==> src/rtl/jump_conditioner.sv <==
// Push-button conditioner and control-state register for the mode-control path.
// Synchronizes and debounces Btn_Raw into Jump, registers Next_State, and emits edge strobes.
module jump_conditioner #(
    parameter int DEBOUNCE_CYCLES = 1_000_000,
    parameter int CNT_W           = (DEBOUNCE_CYCLES > 1) ? $clog2(DEBOUNCE_CYCLES) : 1
) (
    input  logic       Clock,
    input  logic       Reset_n,
    input  logic       Btn_Raw,
    input  logic [1:0] Next_State,
    output logic       Jump,
    output logic [1:0] Now_State,
    output logic       Press_Pulse,
    output logic       Release_Pulse,
    output logic       State_Chg
);

    localparam logic [CNT_W-1:0] CNT_MAX = CNT_W'(DEBOUNCE_CYCLES - 1);

    logic             sync1;
    logic             sync2;
    logic [CNT_W-1:0] cnt;
    logic             jump_q;
    logic [1:0]       state_q;

    // Any sample equal to the current level restarts the count, so bounces only delay Jump.
    always_ff @(posedge Clock or negedge Reset_n) begin
        if (!Reset_n) begin
            sync1 <= 1'b0;
            sync2 <= 1'b0;
            cnt   <= '0;
            Jump  <= 1'b0;
        end else begin
            sync1 <= Btn_Raw;
            sync2 <= sync1;
            if (sync2 == Jump) begin
                cnt <= '0;
            end else if (cnt == CNT_MAX) begin
                Jump <= sync2;
                cnt  <= '0;
            end else begin
                cnt <= cnt + CNT_W'(1);
            end
        end
    end

    // The decoder loop closes through Now_State only; strobes compare against one-cycle-old copies.
    always_ff @(posedge Clock or negedge Reset_n) begin
        if (!Reset_n) begin
            Now_State     <= 2'b00;
            state_q       <= 2'b00;
            jump_q        <= 1'b0;
            Press_Pulse   <= 1'b0;
            Release_Pulse <= 1'b0;
            State_Chg     <= 1'b0;
        end else begin
            Now_State     <= Next_State;
            state_q       <= Now_State;
            jump_q        <= Jump;
            Press_Pulse   <= Jump & ~jump_q;
            Release_Pulse <= ~Jump & jump_q;
            State_Chg     <= (Now_State != state_q);
        end
    end

endmodule

==> config.mk <==
export PLATFORM = asap7
export DESIGN_NAME = jump_conditioner
export DESIGN_NICKNAME = d
export VERILOG_FILES = /design/src/rtl/jump_conditioner.sv
export SDC_FILE = /design/constraint.sdc
export NUM_CORES = 1
export LEC_CHECK = 0
export ABC_AREA = 1
export BUFFER_PORTS_ARGS = -buffer_cell BUFx3_ASAP7_75t_R
export CAP_MARGIN = 0
export CORE_MARGIN = 1
export CORE_UTILIZATION = 35
export CORNER = TC
export DETAILED_ROUTE_END_ITERATION = 16
export PLACE_DENSITY = 0.58
export SETUP_SLACK_MARGIN = 30.0
export SLEW_MARGIN = 20
export SYNTH_ARGS = -nofsm -noshare
export SYNTH_HDL_FRONTEND = slang
export SYNTH_SLANG_ARGS = --single-unit
export TNS_END_PERCENT = 30
==> constraint.sdc <==
# times in ps, capacitances in fF
create_clock -name Clock -period 220 [get_ports Clock]
set_input_delay 44 -clock Clock [delete_from_list [all_inputs] [get_ports Clock]]
set_output_delay 44 -clock Clock [all_outputs]
set_load 1 [all_outputs]
* Word level (Yosys, flattened, before mapping)
Cells that the tools add are included.
Cells by class: $add $sub $neg 1, eq/ne operators 3, multiplexer cells 2, bitwise operators 5, reductions and logical operators 1
Operators by type and width (count):
- 2-to-1 mux 20 bit | 2
- adder 20 x 1 -> 20 bit, second input constant | 1
- equality test 20 bit, second input constant | 1
- NOT 1 bit | 3
- bitwise AND 1 bit | 2
- inequality test 2 bit | 1
- AND reduction 2 bit | 1
- equality test 1 bit | 1
Storage, ports and cells: bits in registers 31, input bits 5, output and inout bits 6, logic and storage cells 22

* Depth between registers and ports, before layout
Gate-level depths: netlist (run 1).
depth after elaboration 3, depth in mapped cells 7, gate-level depth less buffers 7

* Least setup slack after synthesis (run 1)
No wires, ideal clock.
path type flip-flop to flip-flop, start reg cnt[0], end reg cnt[14], setup time 27.6 ps, arrival 211.6 ps, data required time 192.4 ps, path slack -19.1 ps, cell stages (with the launch flop) 7, buffers on the path 0, clock period less this slack 239.1 ps, path through DFFASRHQNx1 -> NOR2x2 -> NAND2x2 -> NOR3x2 -> INVx4 -> OAI21x1 -> AOI21x1
Between the ends: cells in the longest elaborated chain, start to end 3, elaborated cells on any way between the ends 4, classes of those cells 1 x add/sub; 1 x eq/ne; 2 x mux
RTL lines:
- start, declared | RTL line 22 | logic [CNT_W-1:0] cnt;
- start signal, assigned | RTL line 42 | cnt <= cnt + CNT_W'(1);
- adder 20 x 1 -> 20 bit / equality test 20 bit (equally long branches) | RTL line 42, 38
- 2-to-1 mux 20 bit (*) | RTL line 38 | end else if (cnt == CNT_MAX) begin
- 2-to-1 mux 20 bit (*) | RTL line 36 | if (sync2 == Jump) begin
Mark *: on every way between the ends. The rest lies on a longest branch, timed or not. A chain may end at the register's enable or synchronous reset.

* Final worst setup path (run 1)
start reg cnt[0], end reg cnt[18]
The elaborated chain is that of the path after synthesis.

==> flow_metrics.tcl, run 1 <==
set metrics [dict create \
    status "finished with violations" \
    violations "negative setup slack" \
    coreArea_um2 71.4 \
    cp_common_cell "BUFx3" \
    syn2layout_area_growth_pct 37.2 \
    hold_viol_final 0 \
    worst_slack_ps -12.3 \
    io_pins 11 \
    path_class "reg2reg" \
    p_int_mw 0.162 \
    ir_worst_vdd_mv 2.18 \
    grt_pass1_vias 1747 \
    grt_max_degree 32 \
    viasPerCell 5.03 \
    vias 1704 \
    mostFrequentLayoutCell "BUFx3" \
    combPwrFrac_pct 10.4 \
    mostFrequentLayoutCells "BUFx3, DFFASRHQNx1, TIEHIx1" \
    antenna_left 0 \
    worstPathRequired_ps 252 \
    io_buffer_count 10 \
    drt_iter0_markers 24 \
    crit_path_max_incr_delay_ps 76 \
    die_area_um2 112 \
    synth_area_per_cell_um2 0.145 \
    cts_sinks 31 \
    startpoint_type "register" \
    syn_area_um2 25.8 \
    cts_buffer_depth 2 \
    hold_slack_ps 12.3 \
    r2r_setup_slack_ps -12 \
    fin_nets 281 \
    slowest_stage "DFFASRHQNx1" \
    cp_cell_sequence "NOR2x2, NAND2x2, BUFx3, NOR3x2, BUFx3, NAND3x1, AOI21x1" \
    remaining_drc_errors 0 \
    setup.worst_path.end_class "register" \
    dp_slack_ps -10.9 \
    rows 31 \
    reg2reg_depth 7 \
    arrival_ps 264 \
    hp-class "in2async" \
    dp.cells 318 \
    path_max_fanout 6 \
    tightest_slew_ps 99.9 \
    n_fill_cell 383 \
    die_w_um 10.6 \
    synth_cells 178 \
    skew_ps 5.60 \
    p_sw_share_pct 33.3 \
    detail_route.wl_per_cell_um 1.29 \
    r2r-end "cnt[18]" \
    grt_first_pass_wirelength_um 768 \
    seqPwrFrac_pct 44.0 \
    die_y_um 10.6 \
    wl_um 438 \
    cts.htree.levels 2 \
    clock_latency_ps 52 \
    synth.ff_latch_count 31 \
    slew_viol_final 0 \
    cts_tree "built" \
    fin_crit_sh_pct 106 \
    drive_gt1_share_pct 37.9 \
    hpwl_um 341 \
    cts_buffers 5 \
    clkPwrFrac_pct 45.6 \
    max-cap-violations 0 \
    antenna_cells 0 \
    multi_input_area_um2 12.7 \
    root_buffer "BUFx2" \
    dr.pass1.iters 2 \
    seq_area_um2 11.8 \
    instances_no_fill 339 \
    rsz0062_at_grt "true" \
    max_freq_mhz 4300 \
    min_period_ps 232 \
    setup_viol 14 \
    initial_utilization_pct 36.1 \
    yosys.cell_types.count 25 \
    powerDensity_nw_per_um2 6840 \
    slew_headroom_pct 68.8 \
    p_sw_mw 0.0807 \
    place_congestion 0.550 \
    grt.total_usage_pct 5.37 \
    grt_overflow 0 \
    totalNegativeSetupSlack_ps -104 \
    yosys_warnings 1 \
    r2r-start "cnt[0]" \
    p_leak_nw 29.2 \
    cts.clk_slew.worst_paths_ps 34 \
    yosysSeqAreaShare_pct 45.5 \
]
power groups by stage:
stage	combinational [mW]	sequential (mW)	clock [mW]
CTS	0.0253	0.107	0.114
global route	0.0269	0.107	0.117
floorplan	0.0129	0.110	0
finish	0.0252	0.107	0.111
global placement	0.0229	0.110	0
detailed placement	0.0229	0.110	0
layout make-up:
class                   count  area share, %
tie cells                  31           3.83
well taps                  62           5.11
clock buffers               6           1.61
multi-input cells         115           35.9
flip-flops and latches     31           33.2
inverters                  27           3.62
clock inverters             2          0.494
repair buffers             65           16.3
state kept, by name, indices dropped and copies added, names as in the netlist:
| register | flops |
|---|---|
| cnt | 20 |
| Now_State | 2 |
| state_q | 2 |
| Jump | 1 |
| Press_Pulse | 1 |
| Release_Pulse | 1 |
| State_Chg | 1 |
| jump_q | 1 |
| sync1 | 1 |
| sync2 | 1 |
how the worst max path moves through the flow:
stage / startpoint / end / slack, ps / cells past startpoint
6_report: cnt[0] / cnt[18] / -12 / 7
5_1_grt: cnt[1] / cnt[14] / -24 / 6
4_1_cts: cnt[1] / cnt[14] / -16 / 6
3_5_place_dp: cnt[1] / cnt[19] / -11 / 6
3_3_place_gp: cnt[7] / cnt[14] / -6 / 5
2_1_floorplan: cnt[3] / cnt[14] / -19 / 6
per-layer routing:
metal / GRT usage [%] / vias up / wire length (um)
M7: 0 / - / 0
M2: 11.9 / 942 / 181
M4: 1.63 / 14 / 21
M5: 1.47 / 0 / 9
M3: 11.1 / 43 / 225
M1: - / 705 / -
M6: 0 / 0 / 0
worst max-delay path: cells and delay by family, from the launching register on:
kind	cells	cell delay (ps)
buf+inv	2	53
compound gates	1	13
simple gates	4	68
flops	1	76
metrics by stage:
step	total power, mW	utilization (%)	cell area (um2)
after global routing	0.250	49.6	35.4
after global placement	0.133	46.4	33.1
after floorplan	0.123	-	27.1
final	0.242	49.6	35.4
after detailed placement	0.133	46.4	33.1
after CTS	0.246	48.5	34.6
Yosys cell counts:
master       instances  area share (%)
NAND2x2              4             2.3
OA21x2               3             1.2
AOI21x1              8             3.6
AO21x1               2            0.68
XOR2x2               3             1.9
BUFx2                1            0.28
DFFASRHQNx1         31              46
BUFx6f               1            0.56
NOR3x2               1             1.1
NOR3x1               4             2.5
AND3x1               9             3.1
OAI21x1              6             2.7
AO31x2               1            0.90
NAND3x1              6             3.7
NOR2x1              30              10
INVx1               26             4.4
TIEHIx1              1            0.17
XNOR2x2              2             1.2
NAND2x1             27             9.2
INVx4                1            0.34
AND2x2               4             1.4
OR2x4                1            0.45
OR2x2                1            0.34
NOR2x2               3             1.7
BUFx3                2            0.68
what timing repair did:
action,4_1_cts,5_1_grt
hold endpoints to repair,33,0
setup endpoints to repair,23,27
pin swaps,3,4
gates resized for setup,3,6
gates cloned,0,0
hold buffers,7,0
setup buffers,1,5
logic make-up (layout without fill, tap and decap cells):
logic type | count (synthesis) | after routing | synth area share (%)
AO/OA/AOI/OAI | 20 | 20 | 9.10
flip-flops | 31 | 31 | 45.5
AND/OR/NAND/NOR | 90 | 90 | 35.8
other | 1 | 31 | 0.169
XOR/XNOR | 5 | 5 | 3.11
buffers and inverters | 31 | 100 | 6.27
Note: power is estimated with default switching activity, not from simulation.
==> inputs of run 2 (changes only) <==
--- a/config.mk
+++ b/config.mk
@@ -12,4 +12,5 @@
 export CORE_UTILIZATION = 35
 export CORNER = TC
+export CTS_CLUSTER_SIZE = 16
 export DETAILED_ROUTE_END_ITERATION = 16
 export PLACE_DENSITY = 0.58
==> constraint.sdc (replaced) <==
# times in ps, capacitances in fF
create_clock -name Clock -period 220 [get_ports Clock]
set_input_delay 11 -clock Clock [delete_from_list [all_inputs] [get_ports Clock]]
set_output_delay 11 -clock Clock [all_outputs]
set_load 1 [all_outputs]
==> run 2 against run 1 <==
The flow still finishes with violations (negative setup slack). Sequential power barely moved. Critical path depth fell by 1. Worst hold slack got worse by 2.0 ps. Combinational power rose by 8.3%. Final area fell by 0.62%. Cell count rose by 0.59%. Maximum frequency fell by 0.16%. Die area did not move. Clock power barely moved. First-iteration DRC count rose by 13%. Count of clock-buffer cells in the layout did not move. Sequential cell count did not move. Largest power group unchanged.
==> flow_metrics.tcl, run 2 (same netlist as run 1, synthesis figures left out) <==
set metrics [dict create \
    path_max_fanout 7 \
    grt_overflow 0 \
    drive_gt1_share_pct 36.6 \
    p_leak_nw 28.3 \
    die_area_um2 112 \
    cts_buffer_depth 2 \
    startpoint_type "register" \
    vias 1681 \
    grt_use_m4_pct 1.63 \
    cts_tree "built" \
    detail_route.wl_per_cell_um 1.29 \
    hpwl_um 341 \
    largest-register "cnt" \
    min_period_ps 233 \
    power_mw 0.245 \
    skew_ps 5.64 \
    path_class "reg2reg" \
    arrival_ps 265 \
    slew_headroom_pct 56.8 \
    largest_register_ffs 20 \
    cts_buffers 5 \
    grt_use_m3_pct 11.1 \
    n_fill_cell 392 \
    mostFrequentLayoutCell "BUFx3" \
    reg.largest.list "cnt: 20 flops, Now_State: 2 flops, state_q: 2 flops" \
    mostFrequentLayoutCells "BUFx3, DFFASRHQNx1, TIEHIx1" \
    grt_first_pass_wirelength_um 781 \
    rows 31 \
    tightest_slew_ps 138 \
    cts.clk_slew.worst_paths_ps 35 \
    grt.busiest_layer "M2" \
    cts_sinks 31 \
    ir_worst_vdd_mv 2.18 \
    dp_slack_ps -10.9 \
    hold_viol_final 0 \
    powerDensity_nw_per_um2 6960 \
    worstPathRequired_ps 252 \
    hold_slack_ps 10.3 \
    grt_pass1_vias 1775 \
    clock_latency_ps 52 \
    wl_um 439 \
    worst_slack_ps -12.7 \
    grt_max_degree 32 \
    violations "negative setup slack" \
    place_congestion 0.550 \
    dr.pass1.iters 2 \
    antenna_cells 0 \
    coreArea_um2 71.4 \
    io_pins 11 \
    remaining_drc_errors 0 \
    die_w_um 10.6 \
    viasPerCell 4.93 \
    io_buffer_count 10 \
    setup.worst_path.end_class "register" \
    max_freq_mhz 4300 \
    slew_viol_final 0 \
    hp-class "in2async" \
    root_buffer "BUFx2" \
    die_y_um 10.6 \
    syn2layout_area_growth_pct 36.3 \
    fin_nets 283 \
    cts.htree.levels 2 \
    initial_utilization_pct 36.1 \
    grt.total_usage_pct 5.46 \
    status "finished with violations" \
    rsz0062_at_grt "true" \
    grt_use_m2_pct 12.3 \
    drt_iter0_markers 27 \
    setup_viol 12 \
    fin_crit_sh_pct 106 \
    antenna_left 0 \
    max-cap-violations 0 \
]
run 2: path summary, 6_finish.rpt:
kind	endpoint	cells after the start	slack, ps	startpoint
hold / removal	cnt[7]	3	10	Reset_n
setup / recovery	cnt[14]	6	-13	cnt[1]
max in group asynchronous	Now_State[1]	3	179	Reset_n
min in group Clock	Now_State[0]	5	20	Next_State[0]
hold reg to reg	sync2	1	46	sync1
setup reg to reg	cnt[14]	6	-13	cnt[1]
run 2: layout make-up:
| class | instances | area (um2) | area share [%] |
|---|---|---|---|
| Clock inverter | 2 | 0.175 | 0.497 |
| Tap cell | 62 | 1.81 | 5.14 |
| Sequential cell | 31 | 11.8 | 33.4 |
| Inverter | 27 | 1.24 | 3.52 |
| Timing Repair Buffer | 67 | 5.77 | 16.4 |
| Clock buffer | 6 | 0.569 | 1.62 |
| Tie cell | 31 | 1.36 | 3.85 |
| Multi-Input combinational cell | 115 | 12.5 | 35.6 |
run 2: worst max-delay path, stage by stage, from the launching register on:
cell	delay, ps
DFFASRHQNx1	73
NOR2x2	21
NAND2x2	26
NOR3x2	22
INVx4	10
OAI21x1	35
AOI21x1	23
run 2: power breakdown:
group | switching, mW | internal (mW)
Clock | 0.0643 | 0.0469
Sequential | 0.00227 | 0.104
Combinational | 0.0154 | 0.0119
Total | 0.0819 | 0.163
run 2: metal layers:
| layer | vias up | routed length, um | part of all wire, % |
|---|---|---|---|
| M1 | 710 | - | - |
| M2 | 921 | 186 | 42 |
| M3 | 36 | 223 | 51 |
| M4 | 14 | 21 | 4.8 |
| M5 | 0 | 8 | 1.8 |
| M6 | 0 | 0 | 0 |
| M7 | - | 0 | 0 |
run 2: timing repair:
| item | CTS | global route |
|---|---|---|
| gates resized for setup | 3 | 1 |
| endpoints found under the hold margin | 34 | 2 |
| setup endpoints to repair | 21 | 22 |
| setup buffers | 1 | 0 |
| hold buffers | 12 | 2 |
| pin swaps | 3 | 5 |
run 2: per-stage QoR:
stage | area, um2 | cells | util [%] | setup TNS, ps
final | 35.2 | 341 | 49.3 | -110
after global placement | 33.1 | 318 | 46.4 | -39.8
after CTS | 35.0 | 339 | 49.0 | -145
after detailed placement | 33.1 | 318 | 46.4 | -75.1
after global routing | 35.2 | 341 | 49.3 | -259
after floorplan | 27.1 | 208 | - | -142
==> inputs of run 3 (changes only) <==
Settings changed: CORE_ASPECT_RATIO from default to 0.75, RECOVER_POWER from default to 25.
==> run 3 against run 2 <==
The run still ends with negative setup slack unresolved. Maximum frequency fell by 2.8%. Cell count shrank 2.1%. Count of clock-buffer cells in the layout is 1 higher. Highest routed layer unchanged.
==> flow_metrics.tcl, run 3 (same netlist as run 1, synthesis figures left out) <==
set metrics [dict create \
    antenna_cells 0 \
    initial_utilization_pct 35.8 \
    crit_path_max_incr_delay_ps 78 \
    setup.worst_path.end_class "register" \
    max_freq_mhz 4180 \
    cts.htree.levels 2 \
    cts.clk_slew.worst_paths_ps 34 \
    r2r-start "cnt[10]" \
    detail_route.wl_per_cell_um 1.28 \
    slew_headroom_pct 55.8 \
    final_cell_area_um2 35.2 \
    reg2reg_depth 7 \
    largest-register "cnt" \
    crit_buf_inv 1 \
    tightest_slew_ps 141 \
    io_buffer_count 10 \
    ir_worst_vdd_mv 2.72 \
    violations "negative setup slack" \
    mostFrequentLayoutCells "BUFx3, DFFASRHQNx1, TIEHIx1" \
    place_congestion 0.527 \
    fin_crit_sh_pct 109 \
    cp_common_cell "NAND2x1" \
    powerDensity_nw_per_um2 7160 \
    rows 27 \
    status "finished with violations" \
    coreArea_um2 72.0 \
    cp_cell_sequence "NAND2x1, INVx1, NAND2x1, NOR2x1, NAND2x2, OAI21x1, AOI21x1" \
    worst_slack_ps -19.4 \
    cts_sinks 31 \
    root_buffer "BUFx2" \
    antenna_left 0 \
    skew_ps 6.23 \
    drive_gt1_share_pct 37.1 \
    n_fill_cell 393 \
    max-cap-violations 0 \
    fin_nets 284 \
    vias 1690 \
    worstPathRequired_ps 251 \
    r2r_setup_slack_ps -19 \
    die_area_um2 112 \
    cts_tree "built" \
    grt_max_degree 32 \
    hold_viol_final 0 \
    hold_slack_ps 4.19 \
    startpoint_type "register" \
    hp-class "in2reg" \
    critical_path.startpoint "cnt[10]" \
    grt.total_usage_pct 5.17 \
    setup_viol 11 \
    viasPerCell 5.06 \
    path_class "reg2reg" \
    wl_um 428 \
    path_max_fanout 7 \
    die_y_um 9.44 \
    r2r-end "cnt[17]" \
    rsz0062_at_grt "true" \
    dr.pass1.iters 3 \
    grt_first_pass_wirelength_um 721 \
    die_w_um 11.9 \
    syn2layout_area_growth_pct 36.4 \
    cts_buffer_depth 2 \
    arrival_ps 271 \
    slowest_stage "DFFASRHQNx1" \
    critPathTopFamily "flip-flops" \
    remaining_drc_errors 0 \
    io_pins 11 \
    mostFrequentLayoutCell "BUFx3" \
    dp.cells 310 \
    drt_iter0_markers 26 \
    grt_overflow 0 \
    power_mw 0.252 \
    path_depth 7 \
    clock_latency_ps 53 \
    cts_buffers 5 \
    min_period_ps 239 \
    setup.worst_path.end "cnt[17]" \
    grt_pass1_vias 1649 \
    largest_register_ffs 20 \
    instances_no_fill 334 \
    slew_viol_final 0 \
    reg.largest.list "cnt: 20 flops, Now_State: 2 flops, state_q: 2 flops" \
    place_area_um2 32.9 \
    hpwl_um 332 \
    p_leak_nw 28.7 \
]
==> run 3: changes by cell type in the layout (fill, tap and decap cells not counted), sizes merged <==
| cell | before | now |
|---|---|---|
| INV | 29 | 28 |
| BUF | 73 | 75 |
==> run 3: per-stage QoR <==
step	setup slack, ps	setup TNS, ps	utilization, %
2_1_floorplan	-18.6	-142	-
3_3_place_gp	-13.6	-92.8	45.7
3_5_place_dp	-15.9	-111	45.7
4_1_cts	-18.4	-130	48.4
5_1_grt	-27.2	-236	48.9
6_report	-19.4	-132	48.9
==> run 3: tightest hold or removal path, cell delays in order <==
cell and delay [ps]:
BUFx2 15, BUFx2 17, BUFx2 17, BUFx2 17
==> run 3: power by group <==
part | internal (mW) | total, mW | switching [mW]
Clock | 0.0590 | 0.119 | 0.0602
Sequential | 0.104 | 0.107 | 0.00230
Combinational | 0.0112 | 0.0263 | 0.0151
Total | 0.175 | 0.252 | 0.0776
==> run 3: repair_timing <==
item,CTS,global route
endpoints found under the setup margin,22,22
hold buffers,11,1
endpoints found under the hold margin,34,1
setup buffers,2,2
pin swaps,6,2
gates resized for setup,3,2
==> run 3: worst min path at each step <==
stage | slack [ps] | cells after the start | endpoint | startpoint
finish | 4 | 4 | Now_State[0] | Next_State[0]
global route | 1 | 4 | Now_State[0] | Next_State[0]
CTS | 2 | 4 | Now_State[1] | Next_State[1]
detailed placement | 15 | 1 | Now_State[0] | Next_State[0]
global placement | 15 | 1 | Now_State[1] | Next_State[1]
floorplan | -10 | 0 | Jump | Reset_n
==> run 3: layout make-up <==
class                           instances  area (um2)  area share [%]
Clock buffer                            7       0.744            2.11
Tie cell                               31        1.36            3.85
Inverter                               27        1.22            3.48
Sequential cell                        31        11.8            33.4
Tap cell                               54        1.57            4.47
Multi-Input combinational cell        115        12.6            35.9
Timing Repair Buffer                   68        5.85            16.6
Clock inverter                          1      0.0729           0.207
==> run 3: per-layer routing <==
metal  wire length (um)  up-vias  global-route usage, %
M7                    0        -                      0
M6                    0        0                      0
M5                    8        0                   1.40
M4                   27       10                   1.89
M3                  185       44                   8.85
M2                  206      924                   13.3
M1                    -      712                      -
